$ cat src/rtl/shift_accumulator.sv
// Saturating dot-product accumulator for the log-quantized MAC stream.
// Sums a programmed number of signed products, then emits the raw sum and an int8 requantized activation.
module shift_accumulator #(
  parameter int ACC_W = 40,
  parameter int LEN_W = 10
) (
  input  logic             clk,
  input  logic             reset_n,
  input  logic             i_start,
  input  logic [LEN_W-1:0] i_len,
  input  logic             i_relu_en,
  input  logic [4:0]       i_shift,
  input  logic             i_valid,
  input  logic [31:0]      i_product,
  output logic             o_ready,
  output logic             o_valid,
  input  logic             i_ready,
  output logic [ACC_W-1:0] o_sum,
  output logic [7:0]       o_act,
  output logic             o_ovf,
  output logic             o_busy
);

  typedef enum logic [1:0] {IDLE, ACC, OUT} state_e;

  localparam logic signed [ACC_W-1:0] SUM_MAX = {1'b0, {(ACC_W-1){1'b1}}};
  localparam logic signed [ACC_W-1:0] SUM_MIN = {1'b1, {(ACC_W-1){1'b0}}};
  localparam logic signed [ACC_W-1:0] ACT_MAX = {{(ACC_W-7){1'b0}}, 7'h7f};
  localparam logic signed [ACC_W-1:0] ACT_MIN = {{(ACC_W-7){1'b1}}, 7'h00};

  state_e                  state_q;
  logic signed [ACC_W-1:0] acc_q;
  logic [LEN_W-1:0]        cnt_q;
  logic [LEN_W-1:0]        len_q;
  logic                    relu_q;
  logic [4:0]              shift_q;
  logic                    ovf_q;
  logic [7:0]              act_q;

  logic signed [ACC_W:0]   wide_d;
  logic                    ovf_hit_d;
  logic signed [ACC_W-1:0] sum_d;
  logic signed [ACC_W-1:0] relu_d;
  logic signed [ACC_W-1:0] shifted_d;
  logic [7:0]              act_d;
  logic                    last_d;

  // One guard bit above the accumulator detects overflow; the sum then pins to the rail.
  always_comb begin
    wide_d    = {acc_q[ACC_W-1], acc_q} + {{(ACC_W-31){i_product[31]}}, i_product};
    ovf_hit_d = wide_d[ACC_W] ^ wide_d[ACC_W-1];
    sum_d     = wide_d[ACC_W-1:0];
    if (ovf_hit_d) begin
      sum_d = wide_d[ACC_W] ? SUM_MIN : SUM_MAX;
    end
    relu_d    = (relu_q && sum_d[ACC_W-1]) ? '0 : sum_d;
    shifted_d = relu_d >>> shift_q;
    if (shifted_d > ACT_MAX) begin
      act_d = 8'h7f;
    end else if (shifted_d < ACT_MIN) begin
      act_d = 8'h80;
    end else begin
      act_d = shifted_d[7:0];
    end
    last_d = (cnt_q == len_q - LEN_W'(1));
  end

  always_ff @(posedge clk or negedge reset_n) begin
    if (!reset_n) begin
      state_q <= IDLE;
      acc_q   <= '0;
      cnt_q   <= '0;
      len_q   <= '0;
      relu_q  <= 1'b0;
      shift_q <= '0;
      ovf_q   <= 1'b0;
      act_q   <= '0;
    end else begin
      case (state_q)
        IDLE: begin
          if (i_start) begin
            acc_q   <= '0;
            cnt_q   <= '0;
            ovf_q   <= 1'b0;
            act_q   <= '0;
            len_q   <= i_len;
            relu_q  <= i_relu_en;
            shift_q <= i_shift;
            state_q <= (i_len == '0) ? OUT : ACC;
          end
        end
        ACC: begin
          if (i_valid) begin
            acc_q <= sum_d;
            cnt_q <= cnt_q + LEN_W'(1);
            if (ovf_hit_d) begin
              ovf_q <= 1'b1;
            end
            // Activation is captured with the final term so it is ready with o_valid.
            if (last_d) begin
              act_q   <= act_d;
              state_q <= OUT;
            end
          end
        end
        OUT: begin
          if (i_ready) begin
            state_q <= IDLE;
          end
        end
        default: state_q <= IDLE;
      endcase
    end
  end

  assign o_ready = (state_q == ACC);
  assign o_valid = (state_q == OUT);
  assign o_busy  = (state_q != IDLE);
  assign o_sum   = acc_q;
  assign o_act   = act_q;
  assign o_ovf   = ovf_q;

endmodule
$ cat config.mk
export PLATFORM = ihp-sg13g2
export DESIGN_NAME = shift_accumulator
export DESIGN_NICKNAME = d
export VERILOG_FILES = /design/src/rtl/shift_accumulator.sv
export SDC_FILE = /design/constraint.sdc
export NUM_CORES = 1
export LEC_CHECK = 0
export ABC_CLOCK_PERIOD_IN_PS = 3250
export BUFFER_PORTS_ARGS = -buffer_cell sg13g2_buf_2
export CAP_MARGIN = 25
export CORE_MARGIN = 30
export CORE_UTILIZATION = 39
export CTS_CLUSTER_SIZE = 6
export DETAILED_ROUTE_END_ITERATION = 7
export PLACE_DENSITY_LB_ADDON = 0.2
export SYNTH_ARGS = -nofsm -noshare
export SYNTH_HDL_FRONTEND = slang
export SYNTH_SLANG_ARGS = --single-unit
export TNS_END_PERCENT = 20
$ cat constraint.sdc
create_clock -name clk -period 3.25 [get_ports clk]
set_clock_uncertainty 0.2 [all_clocks]
set_input_delay 0.1625 -clock clk [delete_from_list [all_inputs] [get_ports clk]]
set_output_delay 0.1625 -clock clk [all_outputs]
set_load 0.05 [all_outputs]
# Word-level counts from Yosys, hierarchy flattened
# Cells that the tools add are included.
# word_totals
word_cells	58
register_bits	77
output_inout_bits	52
in_bits	53
# op_classes
n_eq_ne	8
magnitude_cmp	2
mux	25
n_bitwise	1
n_shift	1
reduce_logical	10
n_addsub	3
# ops
operator	n
40-bit 2-to-1 mux	5
40-bit one-hot mux with 2 select lines	1
40-bit by 32-bit adder with 41-bit output	1
40-bit by 8-bit > comparator with 1-bit output (second input constant)	1
40-bit by 8-bit less-than comparator with 1-bit output (second input constant)	1
8-bit 2-to-1 mux	5
40-bit by 5-bit >>> shifter with 40-bit output	1
10-bit 2-to-1 mux	2
10-bit one-hot mux with 2 select lines	1
8-bit one-hot mux with 2 select lines	1
4-bit AND reduction	3
10-bit by 1-bit adder with 10-bit output (second input constant)	1
10-bit == test	1
10-bit logical NOT	1
2-bit 2-to-1 mux	5
10-bit by 1-bit subtractor with 10-bit output (second input constant)	1
2-bit by 1-bit inequality test with 1-bit output (second input constant)	3
2-bit one-hot mux with 3 select lines	1
2-bit inequality test (second input constant)	2
2-bit nonzero test	2
1-bit 2-to-1 mux	3
3-bit AND reduction	1
2-bit by 1-bit == test with 1-bit output (second input constant)	1
2-bit == test (second input constant)	1
other kinds (5)	5

# Longest topological paths before layout
# Gate-level depths: netlist (run 1).
# depth
depth_word	12
depth_mapped	28

# Worst setup path before layout (run 1)
# Ideal clock, no wire load.
# synth_timing
path_type	reg-to-reg
start	reg acc_q[0] (netlist: o_sum[0])
end	reg act_q[3] (netlist: o_act[3])
stages_incl_launch_ff	26
period_less_slack_ns	3.641
n_path_buf	8
arrival_ns	3.319
path_slack_ns	-0.391
setup_ns	0.122
path_cell_list	dfrbpq_1 buf_2 a22oi_1 or4_1 a221oi_1 buf_2 a221oi_1 buf_2 a221oi_1 buf_4 o21ai_1 buf_1 and4_1 or4_1 buf_1 or3_1 a221oi_1 buf_1 inv_1 mux4_1 or4_1 nor4_2 nand4_1 buf_4 a221oi_1 o21ai_1
# synth_via
elab_chain_cells	12
word_cells_on_any_way	14
# synth_rtl
element	line_no	text
from (decl)	32	logic signed [ACC_W-1:0] acc_q;
from (signal assigned)	94	acc_q <= sum_d;
40-bit by 32-bit adder with 41-bit output (*)	50	wide_d = {acc_q[ACC_W-1], acc_q} + {{(ACC_W-31){i_product[31]}}, i_product};
40-bit 2-to-1 mux or 1-bit bitwise XOR (tied branches)	54, 51	
40-bit 2-to-1 mux (*)	53	if (ovf_hit_d) begin
1-bit logical AND	56	relu_d = (relu_q && sum_d[ACC_W-1]) ? '0 : sum_d;
40-bit 2-to-1 mux (*)	56	
40-bit by 5-bit >>> shifter with 40-bit output (*)	57	shifted_d = relu_d >>> shift_q;
40-bit by 8-bit less-than comparator with 1-bit output	60	end else if (shifted_d < ACT_MIN) begin
8-bit 2-to-1 mux	60	
8-bit 2-to-1 mux (*)	58	if (shifted_d > ACT_MAX) begin
8-bit 2-to-1 mux (*)	100	if (last_d) begin
8-bit 2-to-1 mux (*)	93	if (i_valid) begin
8-bit one-hot mux with 2 select lines (*)	79	case (state_q)
to (signal assigned)	101	act_q <= act_d;
to (decl)	38	logic [7:0] act_q;
# Mark *: on every way between the ends. The rest lies on a longest branch, timed or not. The select of a mux whose other input is x is not followed.
# A chain may end at the register's enable or synchronous reset.

# Worst setup path after layout (run 1)
# layout_timing
start	reg acc_q[1] (netlist: o_sum[1])
end	reg act_q[5] (netlist: o_act[5])
# Same word-level chain as after synthesis.

==> run_results.csv, run 1 <==
group,metric,value,unit
run_status,status,"complete, but fails checks",
run_status,violations,"fanout limit, setup timing",
timing,post-route-min-period,3.74,ns
timing,final_hold_viol_count,0,
power,power_frac_seq,0.149,
placement,io_buffer_count,104,
worst_setup_path,critical_path.most_common_cell,"a221oi_1",
worst_setup_path,critPathRequiredTime,3.23,ns
logic_synthesis,yosysWarnings,1,
routing,drt-total-wl,75.4,mm
logic_synthesis,synth_area_leaders,"dfrbpq_1 (17%), o21ai_1 (7.4%), nor2_1 (6.0%)",
routing,drtAntennaViolNets,0,
global_routing,grt_overflow_total,0,
power,p_sw,0.00720,W
worst_setup_path,path_max_fanout,6,
final_layout,multiInputGateArea,0.0158,sq mm
clock_tree,cts.sinks,77,
final_layout,filler_cell_count,3637,
placement,post-dp-hpwl,62.9,mm
power,p_clk_frac,0.083,
worst_setup_path,cpLargestDelayFamily,"compound AO/OA/AOI/OAI gates",
logic_synthesis,synth_most_common_cell,"nor2_1",
die,die_x,299,um
die,die_area,0.0894,sq mm
global_routing,grtUsageTotal,0.109,
worst_setup_path,critical_path_class,"register to register",
clock_tree,path_clk_slew,0.03,ns
routing,vias,17100,
worst_setup_path,end_kind,"register",
die,core-area,0.0568,sq mm
global_routing,grt_pass1_vias,16600,
final_layout,fin_area,0.0289,sq mm
timing,max_freq,267,MHz
global_routing,grt_antenna_before_repair,0,
routing,route.layer.metal2.wl,35.3,mm
final_layout,final_util,0.508,
logic_synthesis,synth.distinct_cells,36,
timing,post-route-period-util,1.15,
worst_setup_path,reg2reg_depth,24,
final_layout,antenna_cells,0,
routing,metal4_length,5.50,mm
global_routing,grt_pass1_wl,114,mm
worst_setup_path,cp.arrival,3.72,ns
final_layout,drive_gt1_frac,0.102,
routing,drc_errors,0,
hold_path,holdPathStages,5,
routing,vias_per_cell,6.38,
power,max-vdd-ir-drop,13.7,mV
timing,slew_headroom,0.858,
logic_synthesis,netlist_instances,1937,
power,switching_share,0.496,
placement,gp_congestion,0.586,
routing,wl_per_cell,28.1,um
power,p_per_area,503,mW/mm^2
power,intPower,0.00731,W
logic_synthesis,avgSynthCellArea,11.5,sq um
worst_setup_path,worstSetupStartpointType,"register",
logic_synthesis,syn_area,0.0223,sq mm
die,start_util,0.392,
power,power.leakage,1870,nW
die,num_rows,63,
logic_synthesis,synth_common_cells,"nor2_1 (183), o21ai_1 (181), buf_1 (169)",
logic_synthesis,synth_ff_type,"dfrbpq_1",
placement,dpl_cell_area,0.0272,sq mm
clock_tree,clockBufferDepth,2,
worst_setup_path,cp_cell_sequence,"a22oi_1 -> or4_1 -> a221oi_1 -> buf_2 -> a221oi_1 -> buf_8 -> a21oi_2 -> buf_8 -> a221oi_1 -> buf_2 -> buf_1 -> nor2_1 -> or4_1 -> a221oi_1 -> a21oi_1 -> nor2_1 -> a221oi_1 -> or4_1 -> nor4_2 -> nand4_1 -> buf_4 -> buf_8 -> a22oi_1 -> o21ai_1",
timing,drv_fanout,1,
die,die_h,299,um
final_layout,regArea,0.00379,sq mm
worst_setup_path,path_depth,24,
clock_tree,cts-root-buf,"buf_8",
logic_synthesis,ys_ff_latch,77,
hold_path,hp-class,"input pin to register",
global_routing,grt_max_degree,17,
clock_tree,cts_made_buffers,17,
clock_tree,cts_max_level,4,
routing,first_iter_violations,1290,
timing,fin_ws,-0.489,ns
clock_tree,clock_latency,0.31,ns
logic_synthesis,seq_area_frac_synth,0.169,
power,pwr-share-comb,0.769,
worst_setup_path,crit_buf_inv,7,
worst_setup_path,slowest_stage,"or4_1",
timing,setup_viol,7,
logic_synthesis,syn_nets,1990,
worst_setup_path,cpPeakStageDelay,0.26,ns
timing,rsz0062_at_grt,"true",
timing,slew_violations,0,
final_layout,area_growth,29.5,%
timing,worst_pin_slew,0.355,ns
die,taps,0,
clock_tree,cts_tree,"built",
routing,highest_layer,"Metal5",
flow_run,cap_violations,0,
logic_synthesis,synth_top_area_cell,"dfrbpq_1",
final_layout,nets,2723,
routing,dr_wl_metal3,34.4,mm
die,ios,105,
logic_synthesis,synth_top_cell_area_share,0.169,
routing,first_pass_iters,5,
power by group through the flow:
stage | Clock [W] | Combinational [W] | Sequential (W)
2_1_floorplan | 0 | 0.00623 | 0.00245
3_3_place_gp | 0 | 0.0104 | 0.00216
3_5_place_dp | 0 | 0.0106 | 0.00217
4_1_cts | 0.00122 | 0.0108 | 0.00216
5_1_grt | 0.00126 | 0.0121 | 0.00220
6_report | 0.00120 | 0.0112 | 0.00216
stage by stage:
| step | setup WS [ns] | TNS [ns] | power (W) | hold slack [ns] | instances |
|---|---|---|---|---|---|
| floorplan | -0.181 | -1.07 | 0.00868 | 0.0581 | 1937 |
| global placement | -0.566 | -3.94 | 0.0126 | 0.0761 | 2586 |
| detailed placement | -0.606 | -4.12 | 0.0127 | 0.0800 | 2587 |
| CTS | -0.419 | -2.68 | 0.0142 | 0.0235 | 2674 |
| global route | -0.694 | -4.69 | 0.0155 | 0.0439 | 2683 |
| finish | -0.489 | -3.30 | 0.0145 | 0.0598 | 2683 |
path summary, 6_finish.rpt:
check                             start        end  slack (ns)
min in group asynchronous       reset_n   len_q[1]        0.27
setup / recovery               o_sum[1]   o_act[5]       -0.49
hold reg to reg                o_act[0]   o_act[0]        0.08
setup reg to reg               o_sum[1]   o_act[5]       -0.49
hold / removal             i_product[0]   o_sum[0]        0.06
max in group asynchronous       reset_n  o_sum[25]        1.79
cell families (layout without fill, tap and decap cells):
kind of cell	count (synthesis)	after routing	share of synthesized area
flops	77	77	0.169
buf+inv	334	1080	0.125
simple gates	864	864	0.353
mux	56	56	0.0501
xor+xnor	67	67	0.0436
compound gates	539	539	0.259
repair_timing:
| action | CTS | global route |
|---|---|---|
| setup buffers | 34 | 9 |
| endpoints found under the setup margin | 7 | 7 |
| pin swaps | 40 | 16 |
| hold buffers | 21 | 0 |
| cloned | 0 | 0 |
| gates resized for setup | 15 | 6 |
| hold endpoints to repair | 23 | 0 |
cell usage in the layout (no fill, tap or decap), drive strengths merged, types with 69 or more instances in the layout:
cell type,netlist,final
nor3,69,69
o21ai,181,181
buf,279,1001
nand2,166,166
nand3,95,95
a21o,86,86
dfrbpq,77,77
a21oi,135,135
a221oi,82,82
nor2,185,185
worst register-to-register path: stages (launching register included):
cell and delay (ns):
dfrbpq_2 0.19, a22oi_1 0.10, or4_1 0.13, a221oi_1 0.08, buf_2 0.11, a221oi_1 0.19
buf_8 0.14, a21oi_2 0.07, buf_8 0.09, a221oi_1 0.21, buf_2 0.19, buf_1 0.17
nor2_1 0.11, or4_1 0.26, a221oi_1 0.16, a21oi_1 0.08, nor2_1 0.11, a221oi_1 0.14
or4_1 0.21, nor4_2 0.15, nand4_1 0.15, buf_4 0.13, buf_8 0.08, a22oi_1 0.09
o21ai_1 0.09
cell type report:
class                      count  share of cell area
inverter                      55              0.0104
timing repair buffer         993               0.281
sequential                    77               0.131
clock inverter                 3            0.000566
multi-input combinational   1526               0.548
clock buffer                  29              0.0290
sequential cells by signal, summed over array words and instances (netlist names):
name,cells
relu_q,1
o_ovf,1
shift_q,5
o_sum,40
state_q,2
o_act,8
len_q,10
cnt_q,10
per-layer routing:
metal,track usage,vias up
Metal2,0.255,7890
Metal5,0,-
Metal4,0.00806,30
Metal1,-,8411
Metal3,0.180,798
Power figures use the tool's default switching activity.
==> inputs of run 2 (changes only) <==
--- a/config.mk
+++ b/config.mk
@@ -5,6 +5,7 @@
 export SDC_FILE = /design/constraint.sdc
 export NUM_CORES = 1
 export LEC_CHECK = 0
+export ABC_AREA = 1
 export ABC_CLOCK_PERIOD_IN_PS = 3250
 export BUFFER_PORTS_ARGS = -buffer_cell sg13g2_buf_2
 export CAP_MARGIN = 25
==> run 2 against run 1 <==
The flow still finishes with violations (fanout limit, setup timing). Sequential power down 7%. Highest routed layer unchanged. Critical endpoint is now o_act[3]. Die area is 25% lower. Routed wire length down 47%. Clock power shrank 5%. Flip-flop and latch count unchanged. Critical path depth increased by 24. Via count fell by 40%. Total power decreased by 31%. Largest cell class unchanged. Utilization hardly changed. Sequential share of layout area up 5.9 points. Global-route usage down 2.8 points.
==> run_results.csv, run 2 <==
group,metric,value,unit
placement,post-dp-hpwl,32.0,mm
worst_setup_path,end_kind,"register",
logic_synthesis,syn_area,0.0154,sq mm
clock_tree,path_clk_slew,0.03,ns
timing,post-route-min-period,4.04,ns
placement,placedCellCount,1719,
worst_setup_path,critical_path_class,"register to register",
logic_synthesis,synth_most_common_cell,"nand2_1",
die,core-area,0.0390,sq mm
logic_synthesis,ys_ff_latch,77,
flow_run,cap_violations,0,
timing,slew_violations,0,
worst_setup_path,cp.arrival,4.02,ns
routing,vias,10300,
global_routing,grt_antenna_before_repair,0,
global_routing,grt_max_degree,17,
final_layout,multiInputGateArea,0.0100,sq mm
logic_synthesis,synth_common_cells,"nand2_1 (399), nand3_1 (182), inv_1 (126)",
final_layout,final_common_cell,"buf_1",
routing,first_iter_violations,483,
worst_setup_path,cpLargestDelayFamily,"simple AND/OR/NAND/NOR gates",
worst_setup_path,crit_buf_inv,5,
die,die_x,259,um
timing,slew_headroom,0.891,
die,num_rows,52,
run_status,violations,"fanout limit, setup timing",
timing,post-route-period-util,1.24,
timing,worst_pin_slew,0.273,ns
final_layout,area_growth,28.5,%
routing,wl_per_cell,21.5,um
worst_setup_path,critical_path.most_common_cell,"nand2_2",
placement,dpl_cell_area,0.0175,sq mm
logic_synthesis,avgSynthCellArea,11.1,sq um
routing,first_pass_iters,5,
power,p_per_area,503,mW/mm^2
logic_synthesis,syn_nets,1445,
placement,gp_congestion,0.541,
clock_tree,cts_made_buffers,17,
final_layout,nets,1913,
worst_setup_path,path_max_fanout,7,
logic_synthesis,synth_top_area_cell,"dfrbpq_1",
final_layout,antenna_cells,0,
logic_synthesis,synth_top_cell_area_share,0.245,
final_layout,drive_gt1_frac,0.159,
power,max-vdd-ir-drop,13.1,mV
timing,rsz0062_at_grt,"true",
logic_synthesis,seq_area_frac_synth,0.245,
clock_tree,cts_max_level,4,
die,die_h,259,um
routing,drt-total-wl,40.2,mm
run_status,status,"complete, but fails checks",
logic_synthesis,synth_area_leaders,"dfrbpq_1 (24%), nand2_1 (19%), nand3_1 (11%)",
final_layout,final_util,0.508,
logic_synthesis,synth_ff_type,"dfrbpq_1",
logic_synthesis,synth.distinct_cells,33,
worst_setup_path,worstSetupStartpointType,"register",
timing,setup_viol,8,
final_layout,fin_cells,1871,
worst_setup_path,slowest_stage,"dfrbpq_2",
final_layout,largest_reg_flops,40,
power,finalPower,0.00995,W
routing,drtAntennaViolNets,0,
global_routing,grt_pass1_wl,63.9,mm
die,die_area,0.0670,sq mm
worst_setup_path,cpPeakStageDelay,0.20,ns
final_layout,final_cell_mix,"buf_1 (369), nand2_1 (342), nand3_1 (182)",
timing,fin_ws,-0.788,ns
logic_synthesis,netlist_instances,1392,
routing,drc_errors,0,
final_layout,filler_cell_count,2473,
placement,io_buffer_count,104,
power,power.leakage,1290,nW
die,taps,0,
global_routing,grtUsageTotal,0.0811,
worst_setup_path,critPathRequiredTime,3.23,ns
clock_tree,clockBufferDepth,2,
die,ios,105,
clock_tree,cts-root-buf,"buf_8",
timing,drv_fanout,1,
logic_synthesis,yosysWarnings,1,
timing,final_hold_viol_count,0,
routing,vias_per_cell,5.48,
global_routing,grt_pass1_vias,10200,
hold_path,hp-class,"register to register",
global_routing,grt_overflow_total,0,
timing,max_freq,248,MHz
clock_tree,clock_latency,0.31,ns
die,start_util,0.396,
final_layout,fin_area,0.0198,sq mm
clock_tree,cts.sinks,77,
clock_tree,cts_tree,"built",
final_layout,regArea,0.00378,sq mm
-- run 2: cell types whose count changed after synthesis, sizes merged, moves of 49 or more --
cell	previous run	this run
a221oi	82	1
inv	55	137
nor2	185	125
a21oi	135	85
a21o	86	7
nand4	54	5
nor3	69	14
buf	279	67
nand3	95	182
a22oi	55	3
nand2	166	442
o21ai	181	90
-- run 2: layout make-up --
| cell class | instances | area share |
|---|---|---|
| clock buffers | 27 | 0.0415 |
| clock inverters | 3 | 0.000825 |
| inverters | 137 | 0.0393 |
| multi-input cells | 1111 | 0.507 |
| flip-flops and latches | 77 | 0.191 |
| repair buffers | 516 | 0.220 |
-- run 2: tightest hold or removal path, cell delays in order (launching register included) --
cell,delay [ns]
dfrbpq_1,0.18
nand2_1,0.04
nand2_1,0.04
-- run 2: cells by family after synthesis --
kind of cell | count (synthesis) | synth area share
mux | 12 | 0.0141
compound gates | 186 | 0.113
flops | 77 | 0.245
buf+inv | 204 | 0.123
xor+xnor | 57 | 0.0537
simple gates | 856 | 0.452
-- run 2: power breakdown --
group | internal [W] | switching (W)
logic | 0.00272 | 0.00407
registers | 0.00179 | 0.000229
clock network | 0.000775 | 0.000361
total | 0.00528 | 0.00467
-- run 2: metal layers --
metal | global-route usage | wire [um]
Metal3 | 0.125 | 17300
Metal4 | 0.00183 | 1650
Metal2 | 0.206 | 21300
Metal5 | 0 | 13
-- run 2: metrics by stage --
step	TNS [ns]	hold WS, ns	worst slack [ns]
2_1_floorplan	-1.66	0.0595	-0.240
3_3_place_gp	-4.47	0.0874	-0.643
3_5_place_dp	-4.86	0.0876	-0.707
4_1_cts	-4.26	0.0977	-0.620
5_1_grt	-8.63	0.117	-1.18
6_report	-5.48	0.0914	-0.788
-- run 2: path summary, 6_finish.rpt --
| kind | startpoint | cells after the start | to | slack (ns) |
|---|---|---|---|---|
| min in group asynchronous | reset_n | 2 | relu_q | 0.26 |
| min | o_act[4] | 2 | o_act[4] | 0.09 |
| max | o_sum[1] | 48 | o_act[3] | -0.79 |
| max in group asynchronous | reset_n | 5 | o_sum[35] | 1.82 |
| min reg2reg | o_act[4] | 2 | o_act[4] | 0.09 |
| max reg2reg | o_sum[1] | 48 | o_act[3] | -0.79 |
-- run 2: timing repair --
action                                  in CTS  in global routing
setup buffers                               93                 12
endpoints found under the hold margin       24                  0
endpoints found under the setup margin       7                 17
hold buffers                                25                  0
pin swaps                                   25                 54
gates resized for setup                     27                 62
==> inputs of run 3 (changes only) <==
--- a/config.mk
+++ b/config.mk
@@ -13,7 +13,8 @@
 export CORE_UTILIZATION = 39
 export CTS_CLUSTER_SIZE = 6
 export DETAILED_ROUTE_END_ITERATION = 7
-export PLACE_DENSITY_LB_ADDON = 0.2
+export GPL_TIMING_DRIVEN = 0
+export PLACE_DENSITY_LB_ADDON = 0.12
 export SYNTH_ARGS = -nofsm -noshare
 export SYNTH_HDL_FRONTEND = slang
 export SYNTH_SLANG_ARGS = --single-unit
==> run 3 against run 2 <==
Clock-buffer cell count grew 2. Critical path depth grew 1. Total power shrank 2.4%. Sequential share of layout area grew 0.77 points. Worst setup slack lost 0.15 ns. Die area is the same. Highest routed layer is now Metal4. The run still ends with fanout limit, setup timing unresolved. Largest cell class unchanged. Non-clock buffer count shrank 198.
==> run_results.csv, run 3 (synthesis results as in run 2) <==
group,metric,value,unit
run_status,status,"complete, but fails checks",
run_status,violations,"fanout limit, setup timing",
final_layout,fin_area,0.0190,sq mm
timing,timing.hold.ws,0.0564,ns
routing,vias_per_cell,5.77,
worst_setup_path,crit_buf_inv,8,
final_layout,drive_gt1_frac,0.183,
worst_setup_path,cpLargestDelayFamily,"simple AND/OR/NAND/NOR gates",
clock_tree,cts_made_buffers,17,
final_layout,final_cell_mix,"nand2_1 (346), nand3_1 (182), buf_1 (154)",
power,max-vdd-ir-drop,9.35,mV
placement,io_buffer_count,103,
worst_setup_path,critical_path.most_common_cell,"nand2_2",
routing,first_iter_violations,458,
global_routing,grt_antenna_before_repair,0,
final_layout,regArea,0.00378,sq mm
clock_tree,cts_tree,"built",
power,power_frac_seq,0.205,
final_layout,filler_cell_count,2503,
final_layout,multiInputGateArea,0.00999,sq mm
timing,drv_fanout,1,
global_routing,grtUsageTotal,0.0852,
routing,drt-total-wl,42.9,mm
clock_tree,cts_max_level,4,
worst_setup_path,worstSetupStartpointType,"register",
power,p_per_area,510,mW/mm^2
power,power.leakage,1340,nW
power,pwr-share-comb,0.678,
timing,max_freq,239,MHz
timing,rsz0062_at_grt,"true",
timing,slew_headroom,0.890,
routing,first_pass_iters,4,
die,num_rows,52,
timing,worst_pin_slew,0.277,ns
clock_tree,cts-root-buf,"buf_8",
timing,slew_violations,0,
timing,tns,-6.41,ns
placement,dp_slack,-1.47,ns
worst_setup_path,path_max_fanout,8,
routing,vias,9668,
global_routing,grt_pass1_vias,9827,
clock_tree,clock_latency,0.30,ns
power,switching_share,0.476,
final_layout,area_growth,23.5,%
timing,fin_ws,-0.936,ns
routing,drc_errors,0,
power,p_clk_frac,0.118,
worst_setup_path,end_kind,"register",
die,ios,105,
hold_path,hp-class,"input pin to register",
worst_setup_path,critical_path_class,"register to register",
clock_tree,clockBufferDepth,2,
routing,drtAntennaViolNets,0,
global_routing,grt_pass1_wl,65.4,mm
die,die_h,259,um
worst_setup_path,cp.arrival,4.16,ns
placement,gp_congestion,0.521,
die,die_area,0.0670,sq mm
die,taps,0,
global_routing,grt_max_degree,17,
timing,final_hold_viol_count,0,
power,intPower,0.00509,W
final_layout,nets,1715,
placement,post-dp-hpwl,35.4,mm
worst_setup_path,cpPeakStageDelay,0.20,ns
final_layout,final_common_cell,"nand2_1",
clock_tree,cts.sinks,77,
final_layout,largest_reg_flops,40,
timing,post-route-min-period,4.19,ns
flow_run,cap_violations,0,
die,die_x,259,um
timing,post-route-period-util,1.29,
clock_tree,path_clk_slew,0.03,ns
final_layout,final_util,0.488,
global_routing,grt_overflow_total,0,
worst_setup_path,slowest_stage,"dfrbpq_2",
die,core-area,0.0390,sq mm
placement,dpl_cell_area,0.0169,sq mm
final_layout,antenna_cells,0,
worst_setup_path,critPathRequiredTime,3.23,ns
routing,wl_per_cell,25.6,um
die,start_util,0.396,
power,p_sw,0.00462,W
timing,setup_viol,7,
==> run 3: cell type report <==
cell class | instances | area share
multi-input cells | 1111 | 0.525
flip-flops and latches | 77 | 0.199
repair buffers | 251 | 0.130
plain buffers | 67 | 0.0606
clock buffers | 29 | 0.0440
inverters | 137 | 0.0408
clock inverters | 3 | 0.000858
==> run 3: path summary, 6_finish.rpt <==
path | end | slack, ns | from | cells past startpoint
worst max register to register | o_act[1] | -0.94 | o_sum[0] | 49
worst min-delay path | o_sum[0] | 0.06 | i_product[0] | 5
worst min register to register | o_act[7] | 0.09 | o_act[7] | 2
max in group asynchronous | o_sum[4] | 2.14 | reset_n | 4
worst max-delay path | o_act[1] | -0.94 | o_sum[0] | 49
min in group asynchronous | o_act[0] | 0.18 | reset_n | 2
==> run 3: what timing repair did <==
action / 4_1_cts / 5_1_grt
endpoints found under the setup margin: 26 / 42
hold buffers: 21 / 0
hold endpoints to repair: 23 / 0
resized for setup: 19 / 83
setup buffers: 5 / 50
pin swaps: 4 / 61
==> run 3: per-layer routing <==
metal	vias up	wire length (um)	GRT usage
Metal2	4421	20900	0.193
Metal5	-	0	0
Metal3	189	20800	0.151
Metal4	0	1190	0.00131
Metal1	5058	-	-
==> run 3: through the flow <==
stage / std cells / power, W
CTS: 1626 / 0.00925
floorplan: 1392 / 0.00632
finish: 1675 / 0.00971
global route: 1675 / 0.0105
detailed placement: 1568 / 0.00799
global placement: 1495 / 0.00780
==> run 3: power groups by stage <==
stage,sequential (W),clock [W],combinational (W)
finish,0.00199,0.00114,0.00658
global route,0.00202,0.00120,0.00725
detailed placement,0.00200,0,0.00599
CTS,0.00199,0.00116,0.00609
floorplan,0.00230,0,0.00403
global placement,0.00200,0,0.00580
==> run 3: worst register-to-register path: cells and delay by family, from the launching register on <==
family,cells,stage delay (ns)
simple gates,37,2.57
compound gates,4,0.45
buf+inv,8,0.63
flops,1,0.20
